File: config.mk
export PLATFORM = ihp-sg13g2
export DESIGN_NAME = spi_count_readout
export DESIGN_NICKNAME = d
export VERILOG_FILES = /design/src/rtl/spi_count_readout.sv
export SDC_FILE = /design/constraint.sdc
export NUM_CORES = 1
export LEC_CHECK = 0
export BUFFER_PORTS_ARGS = -buffer_cell sg13g2_buf_2
export CORE_AREA = 18 18 197 200
export CTS_CLUSTER_SIZE = 6
export DETAILED_ROUTE_END_ITERATION = 12
export DIE_AREA = 0 0 215 218
export PLACE_DENSITY = 0.79
export RECOVER_POWER = 50
export SLEW_MARGIN = 25
export SYNTH_ARGS = -nofsm -noshare
export SYNTH_HDL_FRONTEND = slang
export SYNTH_SLANG_ARGS = --single-unit
File: constraint.sdc
create_clock -name CLK -period 2.6 [get_ports CLK]
set_input_delay 0 -clock CLK [delete_from_list [all_inputs] [get_ports CLK]]
set_output_delay 0 -clock CLK [all_outputs]
set_load 0.01 [all_outputs]
File: src/rtl/spi_count_readout.sv
// SPI responder that snapshots the per-channel MPPC counters at frame start and
// shifts them to the Pi after a header byte; optionally requests a counter clear.
module spi_count_readout #(
    parameter int NCH = 8,
    parameter int CW  = 10
) (
    input  logic              CLK,
    input  logic              RSTn,
    input  logic              gpioSS,
    input  logic              gpioSCK,
    input  logic              gpioSDI,
    output logic              gpioSDO,
    input  logic [NCH*CW-1:0] chCounts,
    output logic              clearReq,
    output logic              busy,
    output logic [1:0]        dbg_state
);
    localparam int TXW = NCH * CW;
    localparam int BCW = $clog2(TXW + 1);
    localparam logic [7:0] HEADER         = 8'hA5;
    localparam logic [7:0] CMD_READ       = 8'h01;
    localparam logic [7:0] CMD_READ_CLEAR = 8'h02;

    typedef enum logic [1:0] {
        ST_IDLE = 2'd0,
        ST_CMD  = 2'd1,
        ST_DATA = 2'd2,
        ST_PAD  = 2'd3
    } state_e;

    logic           ss_s1_q, ss_s2_q, ss_s3_q;
    logic           sck_s1_q, sck_s2_q, sck_s3_q;
    logic           sdi_s1_q, sdi_s2_q;
    logic [1:0]     settle_q, settle_d;
    logic           armed_q, armed_d;
    state_e         state_q, state_d;
    logic [TXW-1:0] shadow_q, shadow_d;
    logic [TXW-1:0] tx_q, tx_d;
    logic [TXW-1:0] tx_load;
    logic [7:0]     cmd_q, cmd_d;
    logic [BCW-1:0] bit_cnt_q, bit_cnt_d;
    logic           done_q, done_d;
    logic           sdo_q, sdo_d;
    logic           clear_q, clear_d;
    logic           busy_q, busy_d;

    logic ss_fall, ss_rise, sck_rise, sck_fall;

    assign ss_fall  = ~ss_s2_q & ss_s3_q;
    assign ss_rise  = ss_s2_q & ~ss_s3_q;
    assign sck_rise = sck_s2_q & ~sck_s3_q;
    assign sck_fall = ~sck_s2_q & sck_s3_q;

    // Channel 0 goes out first, so it occupies the top of the TX register.
    always_comb begin
        tx_load = '0;
        for (int k = 0; k < NCH; k++) begin
            tx_load[(NCH-1-k)*CW +: CW] = shadow_q[k*CW +: CW];
        end
    end

    always_comb begin
        settle_d  = (settle_q == 2'd3) ? settle_q : settle_q + 2'd1;
        // A fall is only trusted once SS has been seen high on real pin samples
        // after reset; an SS still held low across reset must not start a frame.
        armed_d   = armed_q | ((settle_q == 2'd3) & ss_s2_q);
        state_d   = state_q;
        shadow_d  = shadow_q;
        tx_d      = tx_q;
        cmd_d     = cmd_q;
        bit_cnt_d = bit_cnt_q;
        done_d    = done_q;
        clear_d   = 1'b0;

        if (ss_rise && state_q != ST_IDLE) begin
            state_d = ST_IDLE;
            clear_d = (cmd_q == CMD_READ_CLEAR) && done_q;
        end else begin
            case (state_q)
                ST_IDLE: begin
                    cmd_d     = '0;
                    done_d    = 1'b0;
                    bit_cnt_d = '0;
                    if (ss_fall && armed_q) begin
                        shadow_d            = chCounts;
                        tx_d                = '0;
                        tx_d[TXW-1 -: 8]    = HEADER;
                        state_d             = ST_CMD;
                    end
                end
                ST_CMD: begin
                    if (sck_rise) begin
                        cmd_d = {cmd_q[6:0], sdi_s2_q};
                    end
                    if (sck_fall) begin
                        if (bit_cnt_q == BCW'(7)) begin
                            bit_cnt_d = '0;
                            if (cmd_q == CMD_READ || cmd_q == CMD_READ_CLEAR) begin
                                tx_d    = tx_load;
                                state_d = ST_DATA;
                            end else begin
                                tx_d    = '0;
                                state_d = ST_PAD;
                            end
                        end else begin
                            tx_d      = tx_q << 1;
                            bit_cnt_d = bit_cnt_q + BCW'(1);
                        end
                    end
                end
                ST_DATA: begin
                    if (sck_fall) begin
                        tx_d = tx_q << 1;
                        if (bit_cnt_q == BCW'(TXW - 1)) begin
                            done_d    = 1'b1;
                            bit_cnt_d = '0;
                            state_d   = ST_PAD;
                        end else begin
                            bit_cnt_d = bit_cnt_q + BCW'(1);
                        end
                    end
                end
                default: begin
                    state_d = ST_PAD;
                end
            endcase
        end

        sdo_d  = (state_d != ST_IDLE) ? tx_d[TXW-1] : 1'b0;
        busy_d = armed_q & ~ss_s2_q;
    end

    always_ff @(posedge CLK) begin
        if (!RSTn) begin
            ss_s1_q   <= 1'b1;
            ss_s2_q   <= 1'b1;
            ss_s3_q   <= 1'b1;
            sck_s1_q  <= 1'b0;
            sck_s2_q  <= 1'b0;
            sck_s3_q  <= 1'b0;
            sdi_s1_q  <= 1'b0;
            sdi_s2_q  <= 1'b0;
            settle_q  <= 2'd0;
            armed_q   <= 1'b0;
            state_q   <= ST_IDLE;
            shadow_q  <= '0;
            tx_q      <= '0;
            cmd_q     <= '0;
            bit_cnt_q <= '0;
            done_q    <= 1'b0;
            sdo_q     <= 1'b0;
            clear_q   <= 1'b0;
            busy_q    <= 1'b0;
        end else begin
            ss_s1_q   <= gpioSS;
            ss_s2_q   <= ss_s1_q;
            ss_s3_q   <= ss_s2_q;
            sck_s1_q  <= gpioSCK;
            sck_s2_q  <= sck_s1_q;
            sck_s3_q  <= sck_s2_q;
            sdi_s1_q  <= gpioSDI;
            sdi_s2_q  <= sdi_s1_q;
            settle_q  <= settle_d;
            armed_q   <= armed_d;
            state_q   <= state_d;
            shadow_q  <= shadow_d;
            tx_q      <= tx_d;
            cmd_q     <= cmd_d;
            bit_cnt_q <= bit_cnt_d;
            done_q    <= done_d;
            sdo_q     <= sdo_d;
            clear_q   <= clear_d;
            busy_q    <= busy_d;
        end
    end

    assign gpioSDO   = sdo_q;
    assign clearReq  = clear_q;
    assign busy      = busy_q;
    assign dbg_state = state_q;
endmodule
==> results of run 1 <==
where the power goes:
group	total [mW]	internal (mW)	switching [mW]
clock network	2.70	1.82	0.880
logic	0.233	0.128	0.105
registers	4.05	4.04	0.0112
worst max-delay path, delay by kind of cell (launching register included):
kind,cells,cell delay (ns)
simple gates,3,0.91
flops,1,0.18
buf+inv,3,0.55
compound gates,2,0.20
final cells by class:
class,instances,area [µm²],share of cell area
inverter,10,54.4,0.00262
tie,192,1390,0.0669
sequential,192,9410,0.452
multi-input combinational,504,5540,0.266
clock buffer,49,1500,0.0723
timing repair buffer,273,2920,0.140
metrics by stage:
stage                     worst slack (ns)  hold WS [ns]
final                                0.620         0.157
after global routing                 0.460         0.131
after CTS                            0.718         0.135
after detailed placement             0.764         0.156
after global placement               0.873         0.156
after floorplan                       1.45        0.0913
routing by layer:
layer   routed length [µm]  track usage  vias up  share of wire
Metal1                   -            -     3640              -
Metal2               15600        0.206     2956           0.56
Metal3               11700        0.124      150           0.42
Metal4                 751     0.000738        3          0.027
Metal5                   4            0        -        0.00014
final timing paths:
| path | from | end | slack [ns] | depth (start not counted) |
|---|---|---|---|---|
| max | sck_s3_q$_SDFF_PN0_ | tx_q[30]$_SDFFE_PN0P_ | 0.62 | 8 |
| min | gpioSDI | sdi_s1_q$_SDFF_PN0_ | 0.16 | 3 |
| max reg2reg | sck_s3_q$_SDFF_PN0_ | tx_q[30]$_SDFFE_PN0P_ | 0.62 | 8 |
| min reg2reg | sck_s1_q$_SDFF_PN0_ | sck_s2_q$_SDFF_PN0_ | 0.27 | 1 |
layout by cell type, fill, tap and decap left out, types with 4 or more instances in the layout:
master | synthesis | final
inv_1 | 10 | 10
a21oi_1 | 82 | 82
buf_1 | 33 | 101
nor2b_1 | 3 | 4
nand3_1 | 9 | 9
nor2_1 | 24 | 24
o21ai_1 | 84 | 84
buf_8 | 5 | 34
nand2b_1 | 7 | 7
dfrbpq_1 | 192 | 192
mux2_1 | 80 | 80
nand2_1 | 7 | 7
xor2_1 | 6 | 6
buf_16 | 2 | 16
buf_2 | 17 | 87
nand4_1 | 4 | 4
a221oi_1 | 4 | 4
and2_1 | 90 | 90
dlygate4sd3_1 | 0 | 84
tiehi | 1 | 192
a22oi_1 | 84 | 84
repair_timing:
item | in CTS | in global routing
hold endpoints to repair | 85 | 0
gates resized for setup | 0 | 0
hold buffers | 84 | 0
registers in the layout (all words and copies together) (netlist names):
signal / cells
sck_s2_q: 1
cmd_q: 8
dbg_state: 2
ss_s2_q: 1
done_q: 1
bit_cnt_q: 7
sck_s3_q: 1
sdi_s2_q: 1
busy: 1
sdi_s1_q: 1
ss_s1_q: 1
settle_q: 2
clearReq: 1
tx_q: 80
gpioSDO: 1
ss_s3_q: 1
sck_s1_q: 1
armed_q: 1
shadow_q: 80
cells by family after synthesis:
kind of cell / count (synthesis) / synth area share
compound gates: 257 / 0.159
xor+xnor: 7 / 0.00642
buf+inv: 82 / 0.0553
flops: 192 / 0.594
mux: 80 / 0.0917
other cells: 1 / 0.000459
simple gates: 160 / 0.0931
==> flow_summary.ini, run 1 <==
[status]
status = complete, but fails checks
violations = fanout limit

[synth]
ys_top_cells_by_count = dfrbpq_1, and2_1, a22oi_1, o21ai_1, a21oi_1
yosysTopAreaCell = dfrbpq_1
ys_seq_elements = 192
synth_area_um2 = 15800
syn_inst = 779
yosys.area.top_type_share = 0.594
ys.flop_type = dfrbpq_1
ys_types = 33
synth_seq_area_share = 0.594
syn_avg_cell_area_um2 = 20.3
synth_warnings = 1
yosysMostFrequentCell = dfrbpq_1
synthTopCellsByArea = dfrbpq_1, mux2_1, a22oi_1, and2_1, o21ai_1

[layout]
finish.utilization = 0.656
layoutNonFillerInstCount = 1220
final_area_um2 = 20800
nFillCells = 1483
area_delta_synth_final_pct = 31.5
diodes = 0
fin_nets = 1307
drive_gt1_frac = 0.114

[global_routing]
antenna_found_initial = 0
grt.total_usage = 0.0808
grt_pass1_wl_um = 44800
grt-ovfl-total = 0
grt_max_degree = 17
grt_pass1_vias = 7042

[critical_path]
crit_path_cell_trace = nor2b_1, nand4_1, nor3_2, buf_1, buf_1, buf_1, a22oi_1, a21oi_1
worstSetupStartpointType = register
path_max_fanout = 8
end_kind = register
crit_slowest_cell = nor3_2
required_ns = 2.84
cp_common_cell = buf_1
cp.arrival_ns = 2.22
path_class = reg2reg
cp_slowest_stage_delay_ns = 0.36

[flow_run]
cap_violations = 0

[placement]
gp_congestion = 0.493
place_inst = 1087
io_buffers = 89
placed_cell_area_um2 = 18000
dpl.hpwl_um = 19900

[sta]
hold_viol_final = 0
fin_crit_sh = 0.761
tightest_slew_ns = 0.387
max_freq_mhz = 505
maxSlewViolCount = 0
drv_fanout = 1
skew_ns = 0.00824
fin_setup_tns_ns = 0
slew_headroom = 0.846
finalSetupViolCount = 0
final.min_clock_period_ns = 1.98
rsz0062_at_grt = no

[routing]
drt_wl_total_um = 28000
via_per_inst = 5.53
routedWlPerCell_um = 23.0
first_pass_iters = 4
drc_errors = 0
num_vias = 6749
route.antenna.remaining_nets = 0
drt_iter0_drc = 351

[cts]
cts_setup_buffers = 0
cts_sinks = 192
clk_pin_slew_worst_paths_ns = 0.03
htreeDepth = 5
cts_tree = done
root_buffer = buf_8
cts_buffer_depth = 3
clock_latency_ns = 0.37
cts_buffers = 49

[pwr]
vdd_drop_max_v = 0.00832
p_leak_nw = 830
powerDensity_nw_per_um2 = 336
fin_total_pwr_mw = 6.98

[floorplan]
placementRows = 47
tap_cells = 0
die_h_um = 218
ios = 90
die_w_um = 215
initial_core_util = 0.499
die_area_um2 = 46900
coreArea_um2 = 31700

[min_path]
hold_path_class = in2reg
(Power assumes the default switching activity.)
==> run 2, diff against run 1 <==
clock period = 1.98 ns   (was 2.6 ns; I/O delays follow)
==> flow_summary.ini, run 2 (same netlist as run 1, synthesis figures left out) <==
[routing]
routedWlPerCell_um = 23.1
first_pass_iters = 4
route.antenna.remaining_nets = 0
drc_errors = 0
via_per_inst = 5.49
drt_wl_total_um = 28300
num_vias = 6746
drt_iter0_drc = 253

[sta]
tightest_slew_ns = 0.773
skew_ns = 0.00668
fin_crit_sh = 0.916
hold_viol_final = 0
fin_setup_tns_ns = 0
maxSlewViolCount = 0
drv_fanout = 1
slew_headroom = 0.692
final.min_clock_period_ns = 1.81
finalSetupViolCount = 0
hold_slack_ns = 0.170
max_freq_mhz = 552
layout_setup_ws_ns = 0.167
rsz0062_at_grt = no

[critical_path]
ff2ff_path_depth = 7
r2r_end = tx_q[17]$_SDFFE_PN0P_
ff2ff_setup_slack_ns = 0.17
r2r-start = sck_s3_q$_SDFF_PN0_
end_kind = register
path_max_fanout = 8
path_class = reg2reg
worstSetupStartpointType = register
required_ns = 2.22
cp.arrival_ns = 2.06

[layout]
diodes = 0
drive_gt1_frac = 0.126
final_cell_mix = dfrbpq_1, tiehi, buf_1, buf_2, and2_1
area_delta_synth_final_pct = 32.8
largestRegisters = shadow_q (80), tx_q (80), cmd_q (8)
finish.utilization = 0.662
fin_nets = 1315

[global_routing]
grt_max_degree = 17
grt_pass1_wl_um = 45700
grt_use_metal4 = 0.0000922
grt.total_usage = 0.0824
metal3_usage = 0.123
antenna_found_initial = 0
grt_pass1_vias = 7069
busiest_layer = Metal2
grt-ovfl-total = 0
grt_util_metal2 = 0.215

[pwr]
p_leak_nw = 830
vdd_drop_max_v = 0.00601
powerDensity_nw_per_um2 = 436

[placement]
io_buffers = 89
dpl.hpwl_um = 20100
gp_congestion = 0.491
pre_cts_slack_ns = 0.229

[floorplan]
die_area_um2 = 46900
coreArea_um2 = 31700
placementRows = 47
tap_cells = 0
die_h_um = 218
die_w_um = 215
initial_core_util = 0.499
ios = 90

[cts]
cts_tree = done
cts_buffers = 49
cts_sinks = 192
cts_buffer_depth = 3
clk_pin_slew_worst_paths_ns = 0.03
cts_setup_buffers = 0
htreeDepth = 5
clock_latency_ns = 0.37
root_buffer = buf_8

[status]
violations = fanout limit
status = complete, but fails checks

[min_path]
hold_path_class = in2reg
holdPathStages = 3
hold_end = sck_s1_q$_SDFF_PN0_
min-delay-start = gpioSCK

[flow_run]
cap_violations = 0
==> run 2: cell types whose count changed in the layout (fill, tap and decap cells not counted), sizes merged <==
cell  before  now
buf      238  246
==> run 2: layout make-up <==
type / count / area [µm²]
Clock buffer: 49 / 1500
Tie cell: 192 / 1390
Sequential cell: 192 / 9410
Multi-Input combinational cell: 504 / 5540
Fill cell: 1450 / 10700
Inverter: 10 / 54.4
Timing Repair Buffer: 281 / 3120
==> run 2: critical path, cell delays in order (launching register included) <==
cell	delay (ns)
dfrbpq_1	0.18
nor2b_2	0.19
nand2_1	0.08
o21ai_1	0.61
buf_8	0.23
buf_1	0.16
a22oi_1	0.13
a21oi_1	0.10
==> run 2: how the worst max path moves through the flow <==
stage                                    from                     to  depth (start not counted)
floorplan           bit_cnt_q[6]$_SDFFE_PN0P_   tx_q[0]$_SDFFE_PN0P_                          8
global placement          sck_s3_q$_SDFF_PN0_  tx_q[22]$_SDFFE_PN0P_                          7
detailed placement    dbg_state[0]$_SDFF_PN0_  tx_q[17]$_SDFFE_PN0P_                          7
CTS                       sck_s3_q$_SDFF_PN0_  tx_q[17]$_SDFFE_PN0P_                          7
global route              sck_s3_q$_SDFF_PN0_  tx_q[17]$_SDFFE_PN0P_                          7
finish                    sck_s3_q$_SDFF_PN0_  tx_q[17]$_SDFFE_PN0P_                          7
==> run 2: timing repair <==
| item | 4_1_cts | 5_1_grt |
|---|---|---|
| resized for setup | 0 | 0 |
| hold endpoints to repair | 92 | 0 |
| hold buffers | 84 | 0 |
==> run 2: metrics by stage <==
stage                     total power [mW]  cell area (µm²)  instances
after floorplan                       5.47            17200        970
after global placement                5.55            18200       1095
after detailed placement              5.56            18200       1095
after CTS                             9.21            21000       1228
after global routing                  9.42            21000       1228
final                                 9.17            21000       1228
==> run 2: power breakdown <==
| group | switching, mW | internal (mW) |
|---|---|---|
| logic | 0.138 | 0.170 |
| registers | 0.0149 | 5.30 |
| clock network | 1.15 | 2.40 |
==> run 2: per-layer routing <==
metal	vias to the layer above	share of wire	wire, µm
Metal1	3656	-	-
Metal2	3002	0.57	16200
Metal3	88	0.41	11700
Metal4	0	0.015	429
Metal5	-	0	0
